<file path="src/rtl/ball_motion_if.sv">
// Ball engine bus: per-frame strobe, serve and paddle position in; ball position and status out.
interface ball_motion_if;
  logic       frame_start;
  logic       serve;
  logic [9:0] paddle_x;
  logic [9:0] paddle_y;
  logic [9:0] ball_x;
  logic [9:0] ball_y;
  logic       in_play;
  logic       hit_pulse;
  logic       miss_pulse;
  logic [7:0] hit_count;
  logic [7:0] miss_count;

  modport master (
    output frame_start, serve, paddle_x, paddle_y,
    input  ball_x, ball_y, in_play, hit_pulse, miss_pulse, hit_count, miss_count
  );

  modport slave (
    input  frame_start, serve, paddle_x, paddle_y,
    output ball_x, ball_y, in_play, hit_pulse, miss_pulse, hit_count, miss_count
  );
endinterface

</file>
<file path="src/rtl/ball_motion.sv">
// Frame-rate ball physics: wall/paddle bounces, miss detection, hit/miss counters, timed re-serve.
// Optional BALL_SPEEDUP_EN: each paddle hit raises speed by one, capped at MAX_SPEED.
module ball_motion #(
  parameter int unsigned SCREEN_W    = 640,
  parameter int unsigned SCREEN_H    = 480,
  parameter int unsigned BALL_SIZE   = 8,
  parameter int unsigned PADDLE_W    = 8,
  parameter int unsigned PADDLE_H    = 64,
  parameter int unsigned SPEED       = 2,
  parameter int unsigned MAX_SPEED   = 6,
  parameter int unsigned SERVE_DELAY = 60
) (
  input logic          clk,
  input logic          reset_n,
  ball_motion_if.slave bus
);
  localparam int unsigned XW    = 10;
  localparam int unsigned CW    = 8;
  localparam int unsigned PW    = 12;
  localparam int unsigned SPMAX = (MAX_SPEED > SPEED) ? MAX_SPEED : SPEED;
  localparam int unsigned SW    = $clog2(SPMAX + 1);
  localparam int unsigned TW    = (SERVE_DELAY > 1) ? $clog2(SERVE_DELAY) : 1;

  localparam logic [XW-1:0] X_MAX = XW'(SCREEN_W - BALL_SIZE);
  localparam logic [XW-1:0] Y_MAX = XW'(SCREEN_H - BALL_SIZE);
  localparam logic [XW-1:0] X_CTR = XW'((SCREEN_W - BALL_SIZE) / 2);
  localparam logic [XW-1:0] Y_CTR = XW'((SCREEN_H - BALL_SIZE) / 2);

  localparam logic signed [PW-1:0] ZERO_S  = '0;
  localparam logic signed [PW-1:0] X_MAX_S = PW'(SCREEN_W - BALL_SIZE);
  localparam logic signed [PW-1:0] Y_MAX_S = PW'(SCREEN_H - BALL_SIZE);
  localparam logic signed [PW-1:0] BALL_S  = PW'(BALL_SIZE);
  localparam logic signed [PW-1:0] PAD_W_S = PW'(PADDLE_W);
  localparam logic signed [PW-1:0] PAD_H_S = PW'(PADDLE_H);

  localparam logic [SW-1:0] SPEED_INIT = SW'(SPEED);
  localparam logic [TW-1:0] TMR_LOAD   = TW'(SERVE_DELAY - 1);
`ifdef BALL_SPEEDUP_EN
  localparam logic [SW-1:0] SPEED_TOP  = SW'(MAX_SPEED);
`endif

  typedef enum logic [1:0] {ST_IDLE, ST_SERVE, ST_PLAY, ST_MISS} state_e;

  state_e        state_q, state_d;
  logic [XW-1:0] bx_q, bx_d, by_q, by_d;
  logic          dx_neg_q, dx_neg_d, dy_neg_q, dy_neg_d;
  logic [SW-1:0] speed_q, speed_d;
  logic [TW-1:0] timer_q, timer_d;
  logic          in_play_q, in_play_d;
  logic          hit_q, hit_d, miss_q, miss_d;
  logic [CW-1:0] hit_cnt_q, hit_cnt_d, miss_cnt_q, miss_cnt_d;

  logic signed [PW-1:0] bx_s, by_s, spd_s, nx, ny, px_s, py_s, px_end;
  logic                 hit_c, miss_c;

  // Candidate position and paddle geometry in signed 12-bit space, so nothing wraps at 10 bits
  assign bx_s   = $signed(PW'(bx_q));
  assign by_s   = $signed(PW'(by_q));
  assign spd_s  = $signed(PW'(speed_q));
  assign px_s   = $signed(PW'(bus.paddle_x));
  assign py_s   = $signed(PW'(bus.paddle_y));
  assign nx     = dx_neg_q ? (bx_s - spd_s) : (bx_s + spd_s);
  assign ny     = dy_neg_q ? (by_s - spd_s) : (by_s + spd_s);
  assign px_end = px_s + PAD_W_S;

  assign hit_c  = dx_neg_q && (nx <= px_end) && ((nx + BALL_S) > px_s) &&
                  ((by_s + BALL_S) > py_s) && (by_s < (py_s + PAD_H_S));
  assign miss_c = dx_neg_q && (nx <= ZERO_S);

  always_comb begin
    state_d    = state_q;
    bx_d       = bx_q;
    by_d       = by_q;
    dx_neg_d   = dx_neg_q;
    dy_neg_d   = dy_neg_q;
    speed_d    = speed_q;
    timer_d    = timer_q;
    hit_d      = 1'b0;
    miss_d     = 1'b0;
    hit_cnt_d  = hit_cnt_q;
    miss_cnt_d = miss_cnt_q;
    if (bus.frame_start) begin
      unique case (state_q)
        ST_IDLE: begin
          bx_d = X_CTR;
          by_d = Y_CTR;
          if (bus.serve) begin
            state_d = ST_SERVE;
            timer_d = TMR_LOAD;
          end
        end
        ST_SERVE: begin
          bx_d = X_CTR;
          by_d = Y_CTR;
          if (timer_q == '0) begin
            state_d  = ST_PLAY;
            dx_neg_d = 1'b0;
          end else begin
            timer_d = timer_q - 1'b1;
          end
        end
        ST_PLAY: begin
          // Vertical and horizontal outcomes are independent so a corner applies both
          if (ny <= ZERO_S) begin
            by_d     = '0;
            dy_neg_d = 1'b0;
          end else if (ny >= Y_MAX_S) begin
            by_d     = Y_MAX;
            dy_neg_d = 1'b1;
          end else begin
            by_d = XW'(ny);
          end
          if (nx >= X_MAX_S) begin
            bx_d     = X_MAX;
            dx_neg_d = 1'b1;
          end else if (hit_c) begin
            bx_d     = (px_end > X_MAX_S) ? X_MAX : XW'(px_end);
            dx_neg_d = 1'b0;
            hit_d    = 1'b1;
            if (hit_cnt_q != '1) hit_cnt_d = hit_cnt_q + 1'b1;
`ifdef BALL_SPEEDUP_EN
            if (speed_q < SPEED_TOP) speed_d = speed_q + 1'b1;
`endif
          end else if (miss_c) begin
            bx_d    = '0;
            state_d = ST_MISS;
            miss_d  = 1'b1;
            if (miss_cnt_q != '1) miss_cnt_d = miss_cnt_q + 1'b1;
          end else begin
            bx_d = XW'(nx);
          end
        end
        ST_MISS: begin
          state_d  = ST_SERVE;
          timer_d  = TMR_LOAD;
          bx_d     = X_CTR;
          by_d     = Y_CTR;
          dy_neg_d = ~dy_neg_q;
          speed_d  = SPEED_INIT;
        end
        default: state_d = ST_IDLE;
      endcase
    end
    in_play_d = (state_d == ST_PLAY);
  end

  always_ff @(posedge clk or negedge reset_n) begin
    if (!reset_n) begin
      state_q    <= ST_IDLE;
      bx_q       <= X_CTR;
      by_q       <= Y_CTR;
      dx_neg_q   <= 1'b0;
      dy_neg_q   <= 1'b0;
      speed_q    <= SPEED_INIT;
      timer_q    <= '0;
      in_play_q  <= 1'b0;
      hit_q      <= 1'b0;
      miss_q     <= 1'b0;
      hit_cnt_q  <= '0;
      miss_cnt_q <= '0;
    end else begin
      state_q    <= state_d;
      bx_q       <= bx_d;
      by_q       <= by_d;
      dx_neg_q   <= dx_neg_d;
      dy_neg_q   <= dy_neg_d;
      speed_q    <= speed_d;
      timer_q    <= timer_d;
      in_play_q  <= in_play_d;
      hit_q      <= hit_d;
      miss_q     <= miss_d;
      hit_cnt_q  <= hit_cnt_d;
      miss_cnt_q <= miss_cnt_d;
    end
  end

  assign bus.ball_x     = bx_q;
  assign bus.ball_y     = by_q;
  assign bus.in_play    = in_play_q;
  assign bus.hit_pulse  = hit_q;
  assign bus.miss_pulse = miss_q;
  assign bus.hit_count  = hit_cnt_q;
  assign bus.miss_count = miss_cnt_q;
endmodule

</file>
<file path="src/flat_wrapper.sv">
// flat-port wrapper written by rule: the top's interface ports become plain ports
module ball_motion_flat 
#(
  parameter int unsigned SCREEN_W    = 640,
  parameter int unsigned SCREEN_H    = 480,
  parameter int unsigned BALL_SIZE   = 8,
  parameter int unsigned PADDLE_W    = 8,
  parameter int unsigned PADDLE_H    = 64,
  parameter int unsigned SPEED       = 2,
  parameter int unsigned MAX_SPEED   = 6,
  parameter int unsigned SERVE_DELAY = 60
)
  (clk, reset_n, bus_frame_start, bus_serve, bus_paddle_x, bus_paddle_y, bus_ball_x, bus_ball_y, bus_in_play, bus_hit_pulse, bus_miss_pulse, bus_hit_count, bus_miss_count);
  ball_motion_if bus_i ();
  input logic clk;
  input logic reset_n;
  input wire logic [$bits(bus_i.frame_start)-1:0] bus_frame_start;
  input wire logic [$bits(bus_i.serve)-1:0] bus_serve;
  input wire logic [$bits(bus_i.paddle_x)-1:0] bus_paddle_x;
  input wire logic [$bits(bus_i.paddle_y)-1:0] bus_paddle_y;
  output wire logic [$bits(bus_i.ball_x)-1:0] bus_ball_x;
  output wire logic [$bits(bus_i.ball_y)-1:0] bus_ball_y;
  output wire logic [$bits(bus_i.in_play)-1:0] bus_in_play;
  output wire logic [$bits(bus_i.hit_pulse)-1:0] bus_hit_pulse;
  output wire logic [$bits(bus_i.miss_pulse)-1:0] bus_miss_pulse;
  output wire logic [$bits(bus_i.hit_count)-1:0] bus_hit_count;
  output wire logic [$bits(bus_i.miss_count)-1:0] bus_miss_count;
  assign bus_i.frame_start = bus_frame_start;
  assign bus_i.serve = bus_serve;
  assign bus_i.paddle_x = bus_paddle_x;
  assign bus_i.paddle_y = bus_paddle_y;
  assign bus_ball_x = bus_i.ball_x;
  assign bus_ball_y = bus_i.ball_y;
  assign bus_in_play = bus_i.in_play;
  assign bus_hit_pulse = bus_i.hit_pulse;
  assign bus_miss_pulse = bus_i.miss_pulse;
  assign bus_hit_count = bus_i.hit_count;
  assign bus_miss_count = bus_i.miss_count;
  ball_motion #(.SCREEN_W(SCREEN_W), .SCREEN_H(SCREEN_H), .BALL_SIZE(BALL_SIZE), .PADDLE_W(PADDLE_W), .PADDLE_H(PADDLE_H), .SPEED(SPEED), .MAX_SPEED(MAX_SPEED), .SERVE_DELAY(SERVE_DELAY)) u_core (.clk(clk), .reset_n(reset_n), .bus(bus_i));
endmodule
</file>
<file path="config.mk">
export PLATFORM = ihp-sg13g2
export DESIGN_NAME = ball_motion_flat
export DESIGN_NICKNAME = d
export VERILOG_FILES = /design/src/rtl/ball_motion_if.sv /design/src/rtl/ball_motion.sv /design/src/flat_wrapper.sv
export SDC_FILE = /design/constraint.sdc
export NUM_CORES = 1
export LEC_CHECK = 0
export ABC_AREA = 1
export BUFFER_PORTS_ARGS = -buffer_cell sg13g2_buf_4
export CORE_ASPECT_RATIO = 1.75
export CORE_UTILIZATION = 50
export CTS_CLUSTER_DIAMETER = 200
export DETAILED_ROUTE_END_ITERATION = 10
export HOLD_SLACK_MARGIN = 0.1
export PLACE_DENSITY = 0.72
export REMOVE_ABC_BUFFERS = 1
export SLEW_MARGIN = 40
export SYNTH_ARGS = -nofsm -noshare
export SYNTH_HDL_FRONTEND = slang
export SYNTH_SLANG_ARGS = --single-unit
export TNS_END_PERCENT = 100
</file>
<file path="constraint.sdc">
create_clock -name clk -period 5.4 [get_ports clk]
set_input_delay 0.27 -clock clk [delete_from_list [all_inputs] [get_ports clk]]
set_output_delay 0.27 -clock clk [all_outputs]
set_load 0.01 [all_outputs]
</file>
# After elaboration in Yosys (flattened, before gate mapping)
# Cells that the tools add are included.
# W data, S select, Z words.
# word_totals
out_inout_bits,39
register_bits,49
in_bits,24
wordCells,97
# classes
n_lt_le_gt_ge,9
n_bitwise,3
muxes,36
n_reduce_logical,16
n_eq_ne,11
n_addsub,11
# ops
operator,count
$mux W10,6
$pmux W10 S2,2
$gt A12 B11 Y1,2
$le A12 B1 Y1 const B,2
$mux W12,2
$add A10 B2 Y11 const B,2
$add A10 B4 Y11 const B,2
$sub A10 B2 Y11 const B,2
$pmux W6 S3,1
$add A8 B1 Y8 const B,2
$ne A8 B8 Y1 const B,2
$mux W1,14
$add A12 B5 Y12 const B,1
$ge A12 B10 Y1 const B,1
$ge A12 B11 Y1 const B,1
$gt A12 B11 Y1 const B,1
$le A12 B12 Y1,1
$lt A11 B12 Y1,1
$mux W2,6
$mux W6,2
$add A10 B7 Y11 const B,1
$pmux W2 S4,1
$reduce_and A4 Y1,2
$eq A2 B2 Y1 const B,3
16 further kinds,26

# Logic depth before layout (Yosys ltp)
# Gate-level depths: netlist (run 1).
# logic_depth
ltp_word,12
mapped_depth,26
depth_no_buf,25

# Least setup slack after synthesis (run 1)
# Ideal clock, no wire load.
# synth_path
kind,flip-flop to flip-flop
from,"register u_core.bx_q[1], in the netlist u_core.bus.ball_x[1]"
to,"register u_core.hit_cnt_q[2], in the netlist u_core.bus.hit_count[2]"
setup_time_ns,0.125
period_less_slack_ns,1.885
stages_incl_launch_ff,20
arrival_time_ns,1.760
path_slack_ns,3.515
n_path_buf,1
t_required_ns,5.275
path_cell_list,dfrbpq_1 buf_8 inv_8 nor2_2 nand3_1 nor2_2 nand2_2 nor2_2 nand2b_2 xnor2_1 nand2_2 xor2_1 a22oi_1 nand2_1 nand2_2 nand2_2 nor2b_2 nand2_2 nor2_2 xnor2_1
# synth_between
elab_chain_len,8
word_cells_on_any_way,13
cone_classes,add/sub: 3; order compare: 3; mux: 1; bitwise: 1; reduce/logical: 5
# synth_lines
element,line,rtl
start: declaration,ball_motion.sv:45,"logic [XW-1:0] bx_q, bx_d, by_q, by_d;"
start signal: assignment,ball_motion.sv:150,bx_q <= X_CTR;
start signal: assignment,ball_motion.sv:163,bx_q <= bx_d;
$add A10 B2 Y11 or $sub A10 B2 Y11 (tied branches),ball_motion.sv:62,assign nx = dx_neg_q ? (bx_s - spd_s) : (bx_s + spd_s);
$mux W12 *,ball_motion.sv:62,
$add A12 B5 Y12 or $le A12 B12 Y1 (tied branches),ball_motion.sv:66,assign hit_c = dx_neg_q && (nx <= px_end) && ((nx + BALL_S) > px_s) &&
$gt A12 B11 Y1 or $logic_and A1 B1 Y1 (tied branches),ball_motion.sv:66,
$logic_and A1 B1 Y1 (2 in series),ball_motion.sv:66,
$logic_and A1 B1 Y1,ball_motion.sv:67,((by_s + BALL_S) > py_s) && (by_s < (py_s + PAD_H_S));
$reduce_and A5 Y1 (no line) *,-,
end signal: assignment,ball_motion.sv:172,hit_cnt_q <= hit_cnt_d;
end: declaration,ball_motion.sv:51,"logic [CW-1:0] hit_cnt_q, hit_cnt_d, miss_cnt_q, miss_cnt_d;"
# Every way passes the cells marked *; elsewhere a longest branch is shown, timed or not.
# A chain may end at the register's enable or synchronous reset.

# Worst setup path in the final report (run 1)
# layout_path
from,register u_core.dx_neg_q
to,"register u_core.bx_q[8], in the netlist u_core.bus.ball_x[8]"
# layout_between
elab_chain_len,9
word_cells_on_any_way,15
cone_classes,add/sub: 1; order compare: 4; mux: 5; reduce/logical: 5
# layout_lines
element,line,rtl
start: declaration,ball_motion.sv:46,"logic dx_neg_q, dx_neg_d, dy_neg_q, dy_neg_d;"
start signal: assignment,ball_motion.sv:165,dx_neg_q <= dx_neg_d;
$mux W12,ball_motion.sv:62,
$add A12 B5 Y12 or $le A12 B12 Y1 (tied branches),ball_motion.sv:66,
$gt A12 B11 Y1 or $logic_and A1 B1 Y1 (tied branches),ball_motion.sv:66,
$logic_and A1 B1 Y1 (2 in series),ball_motion.sv:66,
$logic_and A1 B1 Y1,ball_motion.sv:67,
$mux W10,ball_motion.sv:116,end else if (hit_c) begin
$mux W10 *,ball_motion.sv:113,if (nx >= X_MAX_S) begin
$pmux W10 S2 *,ball_motion.sv:83,unique case (state_q)
# Marks and branches as above.

==> results by stage, run 1 <==
Cells and area:
- The total number of nets in the final design is 681.
- In the final layout, the share of cells above drive strength 1 is 0.159.
- The library cells used most frequently in the layout, excluding fill and tap cells, are nand2_1 (136), inv_1 (81), nor2_1 (69), buf_4 (60), dfrbpq_1 (47).
- The filler cells instantiated in the layout total 788.
- The number of diodes added for antenna fixing is 0.
- The area added between synthesis and finish is 15.2%.
- The most common cell after layout, fill and taps aside is nand2_1.
- With fillers left out, the area of the finished cells amounts to 7950 um2.

STA:
- Dividing the final minimum period by the clock period gives 0.445.
- The worst path in the final design needs a cycle of between 2 and 2.5 ns, including I/O delays and setup.
- The number of setup violations in the final report is 0.
- The max-fanout violation count came to 0.
- On the final layout, the worst hold slack is roughly 0.27 ns.
- The final hold violation count is 0.
- The setup skew after layout is 0.00215 ns.
- The highest attainable clock frequency is 417 MHz.
- The transition time at the pin with the least slew margin is 0.361 ns.
- The setup slack after layout is 3.00 ns.
- The number of slew-limit violations in the final report came to 0.
- Setup repair after global routing left no endpoint under its margin.
- Measured against its own limit, the worst slew margin works out to 0.856.
- The aggregate negative setup slack is 0 ns.

Drt:
- The total DRC errors in the routed layout is 0.
- The amount of wire on Metal3 after detailed routing is between 5000 and 6000 um.
- The total detailed-routing wirelength is 14100 um.
- The detailed-route wire length per cell is approximately 22 um.
- Dividing the detail-routed via count by the number of cells gives ~5.8.
- The remaining antenna violation count is 0.
- The violation count after the first detailed-routing iteration is 329.
- The Metal2 routed wirelength after detailed routing is 8160 um.
- After detailed routing, the Metal4 layer carries 702 um of wire.
- The detailed-routing iteration count for the pre-antenna-repair pass is 4.
- The total via count in the routed design is 3816.

CTS:
- In this run the clock root is driven by a buf_8.
- The tree built by TritonCTS fans out to 47 sinks.
- Clock latency on the worst-skew pair, taken at its later pin, is 0.17 ns.
- The number of buffers on the longest clock path is 2.
- Hold repair after CTS inserted 0 buffers.
- The TritonCTS clock tree is done.
- In this run the number of H-tree levels came out at 3.
- The number of instances resized during post-cts repair is 0.
- The clock transition at the registers of the reported paths is 0.03 ns.
- The TritonCTS buffer count is 9.
- Post-CTS timing repair inserted 0 buffers for setup.

Placed design:
- Once detailed placement completed, the half-perimeter wirelength came to 12000 um.
- The placement-stage worst setup slack is 3.04 ns.
- The congestion estimate from routability-driven global placement came to approximately 0.52.
- The instance area at placement is between 7000 and 8000 um2.
- Buffers placed on the I/O ports in this run total 60.

Logic synthesis:
- In this run the cell area of the synthesized design comes to 6900 um2.
- The average cell area after synthesis is 11.8 um2.
- The total of flip-flops plus latches after synthesis is 47.
- After technology mapping, the gate count stands at 587.
- For this run, the register share of the synthesized area comes to 0.334.
- The synthesized netlist contains 30 unique library cells.
- For this run, the number of Yosys warnings is 1.

Critical path:
- The largest stage delay on the critical path is 0.21 ns.
- The element type at the critical path start is a flip-flop.
- The cell with the largest stage delay on the worst path is dfrbpq_1.
- Data arrives at the worst endpoint at 2.45 ns.
- The setup path with the least slack is of type flip-flop to flip-flop.
- In this run the worst path has a maximum fanout of 8.
- In this design, the critical path's most frequently occurring cell is nand2_2.
- At the worst endpoint, the required time is 5.45 ns.
- The endpoint kind of the worst setup timing path is a flip-flop.
- The signal on the critical path passes through inv_2 -> buf_1 -> nand3_1 -> nand2_1 -> nand3_1 -> nand2_2 -> nand2_2 -> nor2_2 -> nand2_2 -> nor2_1 -> nand2_2 -> xor2_1 -> nor2_1 -> nor2_1 -> nand2_2 -> nand2_2 -> buf_1 -> nand3_1 -> inv_1 -> nand2_1 -> nand2_1 -> nand2_1.

Die:
- The die outline height is ~190 um.
- The floorplan step defined a core boundary enclosing around 13000 um2.
- The die covers 23600 um2.
- Pin placement for this block handled 63 I/O pins.
- Across the placement rows, the number of tap cells is 0.
- The initial utilization of the core area, before any placement, comes to 0.517.
- The placement row count is 40.
- The die is 124 um wide.

Pwr:
- In this run the static leakage power is 375 nW.
- The design draws 0.833 mW.
- The areal power density over the cells is about 100 nW/um2.
- The highest ir drop seen on vdd is 3080 uV.

Min path:
- The type of the most critical hold path is input port to flip-flop.

GRT:
- The overall fraction of global-route tracks in use is 0.0849.
- The first global-routing pass estimated approximately 23000 um of wire.
- The pin count of the biggest net entering global routing is 9.
- The total overflow reported by the global router is 0.
- The number of global-route vias before repair is 3686.
- The initial antenna violation count is 0.

Outcome:
- The run finished with clean final reports.

Run:
- The reported max-cap violation count is 0.
-- synthesized netlist by cell type --
cell        n  share of area
nand2_1   136           0.14
inv_1      80          0.063
nor2_1     69          0.073
dfrbpq_1   47           0.33
o21ai_1    37          0.049
nand3_1    31          0.041
xnor2_1    31          0.065
a21oi_1    29          0.038
a22oi_1    19          0.030
nor2_2     14          0.022
nand2_2    13          0.021
buf_1      12          0.013
nand2b_1    8          0.011
nand4_1     8          0.013
a21o_1      7          0.013
nor2b_1     7         0.0092
nor3_1      7         0.0092
and2_1      6         0.0079
xor2_1      5          0.011
inv_2       4         0.0042
nand3b_1    4         0.0074
nor4_1      3         0.0047
buf_8       2         0.0068
or2_1       2         0.0026
a21oi_2     1         0.0021
buf_2       1         0.0013
inv_8       1         0.0026
nand2b_2    1         0.0021
nor2b_2     1         0.0018
tielo       1         0.0011
-- kinds of logic after synthesis --
logic type             Yosys count  synth area share
other                            1           0.00105
buffers and inverters          100            0.0907
AO/OA/AOI/OAI                   93             0.132
AND/OR/NAND/NOR                310             0.367
flip-flops                      47             0.334
XOR/XNOR                        36            0.0757
-- routing by layer --
| metal | global-route usage | share of wire |
|---|---|---|
| Metal3 | 0.108 | 0.37 |
| Metal4 | 0.00621 | 0.050 |
| Metal5 | 0 | 0 |
| Metal2 | 0.245 | 0.58 |
-- state kept, by name, indices dropped and copies added (netlist names) --
register               cells
u_core.bus.ball_x         10
u_core.bus.ball_y          8
u_core.bus.hit_count       8
u_core.bus.miss_count      8
u_core.timer_q             6
u_core.state_q             2
u_core.bus.hit_pulse       1
u_core.bus.in_play         1
u_core.bus.miss_pulse      1
u_core.dx_neg_q            1
u_core.dy_neg_q            1
-- critical path, delay by kind of cell (launching register included) --
kind / cells / cell delay [ns]
xor+xnor: 1 / 0.12
buf+inv: 4 / 0.48
flops: 1 / 0.21
simple gates: 17 / 1.47
-- power by group --
| group | internal (mW) | switching, mW | total (mW) |
|---|---|---|---|
| Sequential | 0.500 | 0.0124 | 0.512 |
| Combinational | 0.0452 | 0.0679 | 0.113 |
| Clock | 0.123 | 0.0843 | 0.208 |
| Total | 0.668 | 0.165 | 0.833 |
-- area by class of cell --
| class | count | area (um2) | area share |
|---|---|---|---|
| clock buffers | 9 | 212 | 0.0267 |
| clock inverters | 1 | 5.44 | 0.000685 |
| inverters | 85 | 483 | 0.0607 |
| multi-input cells | 439 | 3960 | 0.499 |
| flip-flops and latches | 47 | 2300 | 0.290 |
| tie cells | 2 | 14.5 | 0.00183 |
| repair buffers | 73 | 965 | 0.121 |
-- through the flow --
stage,utilization,cells
finish,0.595,656
global route,0.595,656
CTS,0.595,656
detailed placement,0.579,646
global placement,0.579,646
floorplan,-,573
-- path summary, 6_finish.rpt --
kind                            depth (start not counted)  slack [ns]                startpoint                  endpoint
min in group asynchronous                               1        0.29                   reset_n  u_core.bus.miss_count[6]
worst min-delay path                                    2        0.27           bus_frame_start      u_core.bus.ball_y[2]
max in group asynchronous                               5        4.21                   reset_n      u_core.bus.ball_y[2]
worst max-delay path                                   22        3.00           u_core.dx_neg_q      u_core.bus.ball_x[8]
worst min register to register                          1        0.29  u_core.bus.miss_count[5]  u_core.bus.miss_count[5]
worst max register to register                         22        3.00           u_core.dx_neg_q      u_core.bus.ball_x[8]
No activity file was read; power rests on OpenSTA's default activity.
==> run 2: changes to the inputs <==
--- a/config.mk
+++ b/config.mk
@@ -12,7 +12,7 @@
 export CTS_CLUSTER_DIAMETER = 200
 export DETAILED_ROUTE_END_ITERATION = 10
 export HOLD_SLACK_MARGIN = 0.1
-export PLACE_DENSITY = 0.72
+export PLACE_DENSITY = 0.74
 export REMOVE_ABC_BUFFERS = 1
 export SLEW_MARGIN = 40
 export SYNTH_ARGS = -nofsm -noshare
==> constraint.sdc (replaced) <==
create_clock -name clk -period 2 [get_ports clk]
set_input_delay 0.1 -clock clk [delete_from_list [all_inputs] [get_ports clk]]
set_output_delay 0.1 -clock clk [all_outputs]
set_load 0.01 [all_outputs]
==> results by stage, run 2 (same netlist as run 1, synthesis figures left out) <==
Die:
- The die outline width is 124 um (unchanged).
- The initial cell density of the core is 0.517 (unchanged).
- The die outline height is 190 um (unchanged).
- The placement row count is 40 (unchanged).
- The count of inserted tapcells came to 0 (unchanged).
- The die outline area was 23600 um2 (unchanged).
- The core footprint came to 13400 um2 (unchanged).
- The number of ports placed on the die boundary came to 63 (unchanged).

Outcome:
- The checks that failed: setup timing.
- The flow ran to the end, but the final reports show violations.

STA:
- The final hold violation count came to 0 (unchanged).
- The number of setup violations in the final report is 26 (+26).
- The number of slew-limit violations in the final report is 0 (unchanged).
- Setup repair after global routing could not meet its margin everywhere.
- The time the worst path needs with I/O delays and setup is 2.10 ns (-0.304 ns).
- The setup skew after layout is 0.00437 ns (+0.00221 ns).
- The setup slack after layout is -0.0968 ns (-3.10 ns).
- The transition time at the pin with the least slew margin came to 0.228 ns (-0.133 ns).
- The final clock period utilization by the worst path is 1.05 (+0.604).
- The max-fanout violation count is 0 (unchanged).
- The highest attainable clock frequency is 477 MHz (+14%).
- The aggregate negative setup slack came to -1.33 ns (-1.33 ns).
- The worst slew margin relative to its limit is 0.909 (+0.0529).

CTS:
- The TritonCTS buffer count is 9 (unchanged).
- The clock transition at the registers of the reported paths is 0.03 ns (about the same).
- The number of buffers on the longest clock path is 2 (unchanged).
- The H-tree level count is 3 (unchanged).
- TritonCTS built the clock tree.
- The cell sitting at the root of the clock tree is a buf_8.
- The number of sinks driven by the clock tree is 47 (unchanged).
- The clock latency reported for the late side of the worst-skew pair is 0.18 ns (about the same).

Critical path:
- Counting stages on the worst path, the most repeated cell is nand2_1.
- The endpoint kind of the worst setup timing path is a flip-flop.
- The worst path arrival time is 2.15 ns (-0.30 ns).
- The maximum fanout along the worst path is 7 (-1).
- Walking the worst path, the cells encountered are buf_2 -> nand2_1 -> nand2_1 -> nand2_1 -> nand2_2 -> xnor2_1 -> nand2_1 -> nor2_1 -> nor2_1 -> nand2_1 -> nand2_1 -> nand2_1 -> nand2_1 -> nand2_2 -> nand2_2 -> a21oi_2 -> nand2_2 -> nor2b_2 -> nand2_2 -> buf_1 -> nor2_2 -> xnor2_1.
- The critical path data required time was 2.05 ns (-3.40 ns).
- The element type at the critical path start is a flip-flop.
- The largest stage delay on the critical path came to 0.22 ns (about the same).
- The cell count of the worst reg-to-reg path came to 22 (unchanged).
- On the critical path, the stage with the largest delay is an instance of dfrbpq_2.
- The kind of critical path is flip-flop to flip-flop.

Pwr:
- The cell leakage power is 332 nW (-11%).
- The total power draw is 2.29 mW (+170%).
- The areal power density over the cells was 259 nW/um2 (+150%).
- The highest ir drop seen on vdd is 6290 uV (+100%).

Run:
- The reported max-cap violation count is 0 (unchanged).

Placed design:
- The instance area at placement is 8250 um2 (+6.7%).
- The placer's final routability congestion estimate came to 0.517 (about the same).
- The HPWL after detailed placement is 12700 um (+6.0%).
- The number of input and output port buffers inserted came to 60 (unchanged).

Cells and area:
- The summed area of non-filler cells in the final layout is 8830 um2 (+11%).
- In the layout the commonest cells are nand2_1 (119), buf_1 (94), inv_1 (78), nor2_1 (61), buf_4 (60).
- The flip-flop count of the largest register after layout was 10 (unchanged).
- The total number of nets in the final design is 773 (+14%).
- The area added between synthesis and finish is 27.9%.
- The number of diodes added for antenna fixing was 0 (unchanged).
- The library cell used most frequently in the layout, excluding fill and tap cells, is nand2_1.
- The share of post-route cells with drive strength above 1 came to 0.210 (+0.0514).

Drt:
- The total DRC errors in the routed layout is 0 (unchanged).
- The detailed-routing iteration count for the pre-antenna-repair pass is 4 (unchanged).
- The detailed-route wire length per cell was 20.8 um (-3.4%).
- The post-detailed-route via-to-cell ratio is 5.74 (-1.4%).
- The remaining antenna violation count is 0 (unchanged).
- The total via count in the routed design is 4292 (+12%).
- The violation count after the first detailed-routing iteration is 318 (-3.3%).
- The total detailed-routing wirelength is 15500 um (+10%).

GRT:
- The total overflow reported by the global router is 0 (unchanged).
- The wire length of the first global-routing pass was 24900 um (+8.6%).
- The number of global-route vias before repair is 4011 (+8.8%).
- The pin count of the biggest net entering global routing came to 9 (unchanged).
- The initial antenna violation count is 0 (unchanged).
- The overall fraction of global-route tracks in use came to 0.0910 (+0.00614).

Min path:
- The type of the most critical hold path is input port to async pin.
==> run 2: worst paths after layout <==
path                                            end  slack, ns                     start
min in group clk               u_core.bus.ball_x[0]       0.15           bus_paddle_x[0]
setup / recovery            u_core.bus.hit_count[5]       -0.1      u_core.bus.ball_x[1]
max in group asynchronous        u_core.bus.in_play       1.36                   reset_n
hold / removal                 u_core.bus.ball_x[2]       0.14                   reset_n
setup reg to reg            u_core.bus.hit_count[5]       -0.1      u_core.bus.ball_x[1]
hold reg to reg            u_core.bus.miss_count[1]       0.29  u_core.bus.miss_count[1]
==> run 2: cell type report <==
type                            instances  area (um2)
Clock inverter                          1        5.44
Clock buffer                            9         212
Inverter                               85         488
Multi-Input combinational cell        439        4100
Timing Repair Buffer                  165        1690
Sequential cell                        47        2310
Fill cell                             721        4530
Tie cell                                2        14.5
==> run 2: critical path: cells and delay by family (launching register included) <==
kind | cells | cell delay, ns
xor+xnor | 2 | 0.18
simple gates | 17 | 1.25
buf+inv | 2 | 0.22
compound gates | 1 | 0.10
flops | 1 | 0.22
==> run 2: metrics by stage <==
stage | std cells | hold slack (ns) | utilization | setup WS, ns
floorplan | 573 | 0.174 | - | 0.0203
global placement | 716 | 0.279 | 0.618 | -0.133
detailed placement | 716 | 0.285 | 0.618 | -0.171
CTS | 736 | 0.130 | 0.646 | -0.0268
global route | 748 | 0.127 | 0.661 | -0.296
finish | 748 | 0.138 | 0.661 | -0.0968
==> run 2: timing repair <==
action | CTS | global route
endpoints found under the hold margin | 3 | 0
gates cloned | 0 | 0
setup endpoints to repair | 28 | 35
gates resized for setup | 24 | 25
hold buffers | 1 | 0
pin swaps | 10 | 17
setup buffers | 9 | 14
==> run 2: routing by layer <==
metal,track usage,wire length (um),up-vias
Metal1,-,-,2225
Metal5,0,0,-
Metal2,0.266,8960,1914
Metal3,0.116,5690,153
Metal4,0.00260,898,0
==> run 2: power by group <==
group | internal (mW) | switching (mW) | total [mW]
registers | 1.35 | 0.0341 | 1.39
clock network | 0.332 | 0.238 | 0.570
logic | 0.134 | 0.200 | 0.334
==> run 3: changes to the inputs <==
==> constraint.sdc (replaced) <==
create_clock -name clk -period 1.7 [get_ports clk]
set_input_delay 0.085 -clock clk [delete_from_list [all_inputs] [get_ports clk]]
set_output_delay 0.085 -clock clk [all_outputs]
set_load 0.01 [all_outputs]
==> results by stage, run 3 (same netlist as run 1, synthesis figures left out) <==
STA:
- The setup slack after layout came to -0.445 ns (-0.348 ns).
- The transition time at the pin with the least slew margin is 0.233 ns (+0.00421 ns).
- The aggregate negative setup slack is -11.93 ns (-10.61 ns).
- The number of slew-limit violations in the final report is 0 (unchanged).
- The max-fanout violation count is 0 (unchanged).
- The number of setup violations in the final report is 37 (+42%).
- The time the worst path needs with I/O delays and setup is 2.14 ns (+0.0478 ns).
- The final clock period utilization by the worst path came to 1.26 (+0.213).
- Setup repair after global routing could not meet its margin everywhere.
- The setup skew after layout is 0.00239 ns (-0.00197 ns).
- The highest attainable clock frequency is 466 MHz (-2.2%).
- The final hold violation count is 0 (unchanged).
- The minimum hold slack is 0.119 ns (-0.0192 ns).
- The worst slew margin relative to its limit is 0.907 (-0.00168).

Critical path:
- The startpoint of the worst register-to-register path is u_core.bus.ball_x[2].
- The worst path arrival time was 2.19 ns (+0.04 ns).
- The worst setup path is captured at a flip-flop.
- The cell family contributing the most delay on the critical path is simple AND/OR/NAND/NOR gates.
- The element type at the critical path start is a flip-flop.
- The worst setup path startpoint is u_core.bus.ball_x[2].
- The kind of critical path is flip-flop to flip-flop.
- The slowest stage of the critical path is the dfrbpq_2 cell.
- The most frequent cell on the critical path is nor2_2.
- The maximum fanout along the worst path is 6 (-1).
- The critical path data required time is 1.74 ns (-0.31 ns).
- Walking the worst path, the cells encountered are buf_1 -> nor2_2 -> nand3_1 -> nor2_2 -> nand2_2 -> nor2_2 -> nand2b_2 -> xnor2_1 -> buf_1 -> o21ai_1 -> nand2_2 -> buf_2 -> buf_4 -> nor2_2 -> nand3_1 -> buf_1 -> nand2_2 -> nand2_1 -> o21ai_1.
- The largest stage delay on the critical path was 0.21 ns (about the same).
- The number of buffer and inverter stages on the critical path is 5 (+3).

GRT:
- The pin count of the biggest net entering global routing was 9 (unchanged).
- The total overflow reported by the global router came to 0 (unchanged).
- The number of global-route vias before repair is 4531 (+13%).
- The initial antenna violation count is 0 (unchanged).
- The overall fraction of global-route tracks in use is 0.104 (+0.0129).
- The wire length of the first global-routing pass was 28200 um (+13%).

Drt:
- The total DRC errors in the routed layout was 0 (unchanged).
- The post-detailed-route via-to-cell ratio is 5.65 (-1.5%).
- The total detailed-routing wirelength is 17500 um (+12%).
- The total via count in the routed design is 4733 (+10%).
- The detailed-routing iteration count for the pre-antenna-repair pass came to 4 (unchanged).
- The violation count after the first detailed-routing iteration came to 421 (+32%).
- The remaining antenna violation count is 0 (unchanged).
- The detailed-route wire length per cell is 20.9 um (+0.40%).

Cells and area:
- Leaving out fill and tap cells, the most frequent cells in the layout are buf_1 (166), nand2_1 (114), inv_1 (76), buf_4 (61), nor2_1 (58).
- The area added between synthesis and finish is 39.0%.
- The number of diodes added for antenna fixing was 0 (unchanged).
- The library cell used most frequently in the layout, excluding fill and tap cells, is buf_1.
- The summed area of non-filler cells in the final layout is 9590 um2 (+8.7%).
- The final cell count without fillers is 837 (+12%).
- The total number of nets in the final design is 862 (+12%).
- The flip-flop count of the largest register after layout came to 10 (unchanged).
- The share of post-route cells with drive strength above 1 is 0.219 (+0.00874).

Min path:
- The type of the most critical hold path is input port to flip-flop.
- The startpoint identified for the worst hold timing path is bus_paddle_x[0].

Placed design:
- The HPWL after detailed placement was 13500 um (+6.1%).
- The placer's final routability congestion estimate is 0.516 (about the same).
- The instance area at placement is 8630 um2 (+4.6%).
- The number of input and output port buffers inserted was 60 (unchanged).
- The placement-stage worst setup slack is -0.462 ns (-0.291 ns).
- The instance count after placement with tap cells included came to 766 (+7.0%).

Pwr:
- The areal power density over the cells is 285 nW/um2 (+9.8%).
- The cell leakage power is 297 nW (-10%).
- The highest ir drop seen on vdd is 6770 uV (+7.8%).

Run:
- The reported max-cap violation count came to 0 (unchanged).

CTS:
- The root buffer selected by CTS is buf_8.
- The clock transition at the registers of the reported paths is 0.03 ns (about the same).
- The TritonCTS clock tree is done.
- The number of sinks driven by the clock tree is 47 (unchanged).
- The TritonCTS buffer count is 9 (unchanged).
- The number of buffers on the longest clock path is 2 (unchanged).
- The H-tree level count came to 3 (unchanged).
- The clock latency reported for the late side of the worst-skew pair is 0.18 ns (about the same).

Outcome:
- The run finished, with violations left.
- The checks that failed: setup timing.

Die:
- The placement row count is 40 (unchanged).
- The die outline height is 190 um (unchanged).
- The initial cell density of the core came to 0.517 (unchanged).
- The die outline area is 23600 um2 (unchanged).
- The number of ports placed on the die boundary came to 63 (unchanged).
- The core footprint was 13400 um2 (unchanged).
- The die outline width was 124 um (unchanged).
- The count of inserted tapcells came to 0 (unchanged).
## run 3: changes by cell type in the layout (fill, tap and decap cells not counted), moves of 3 or more
| cell | before | now |
|---|---|---|
| nand2_1 | 119 | 114 |
| nor2_1 | 61 | 58 |
| buf_2 | 8 | 20 |
| buf_8 | 11 | 14 |
| nor2_2 | 22 | 25 |
| buf_1 | 94 | 166 |
| nand2_2 | 30 | 35 |
## run 3: final timing paths
check                                           end  slack (ns)  cells after the start
max reg2reg                    u_core.bus.ball_x[0]       -0.44                     19
min reg2reg                u_core.bus.miss_count[5]        0.29                      1
min                            u_core.bus.ball_x[0]        0.12                      3
max                            u_core.bus.ball_x[0]       -0.44                     19
max in group asynchronous      u_core.bus.ball_y[2]        0.74                      4
min in group asynchronous      u_core.bus.ball_x[1]        0.48                      2
## run 3: stage by stage
step	utilization	power, mW
final	0.718	2.73
after global routing	0.718	2.84
after CTS	0.707	2.73
after detailed placement	0.646	2.03
after global placement	0.646	2.01
after floorplan	-	1.86
## run 3: area by class of cell
cell class,count,area [um2]
clock buffer,9,212
clock inverter,1,5.44
fill,663,3760
inverter,85,492
multi-input combinational,439,4140
sequential,47,2310
tie,2,14.5
timing repair buffer,254,2420
## run 3: routing by layer
layer | vias to the layer above | routed length (um) | global-route usage
Metal1 | 2401 | - | -
Metal2 | 2096 | 10100 | 0.314
Metal3 | 234 | 5850 | 0.118
Metal4 | 2 | 1550 | 0.0120
Metal5 | - | 1 | 0
## run 3: what timing repair did
action | 4_1_cts | 5_1_grt
hold endpoints to repair | 2 | 3
resized for setup | 53 | 18
cloned | 0 | 0
setup buffers | 56 | 16
setup endpoints to repair | 39 | 39
pin swaps | 29 | 25
hold buffers | 1 | 1
## run 3: power by group
part	total (mW)	switching (mW)	internal, mW
clock	0.675	0.284	0.391
combinational	0.431	0.252	0.179
sequential	1.63	0.0378	1.59
## run 3: worst register-to-register path, stage by stage, from the launching register on
cell,delay (ns)
dfrbpq_2,0.21
buf_1,0.08
nor2_2,0.07
nand3_1,0.12
nor2_2,0.09
nand2_2,0.07
nor2_2,0.07
nand2b_2,0.09
xnor2_1,0.11
buf_1,0.12
o21ai_1,0.18
nand2_2,0.14
buf_2,0.11
buf_4,0.08
nor2_2,0.08
nand3_1,0.13
buf_1,0.11
nand2_2,0.04
nand2_1,0.05
o21ai_1,0.05
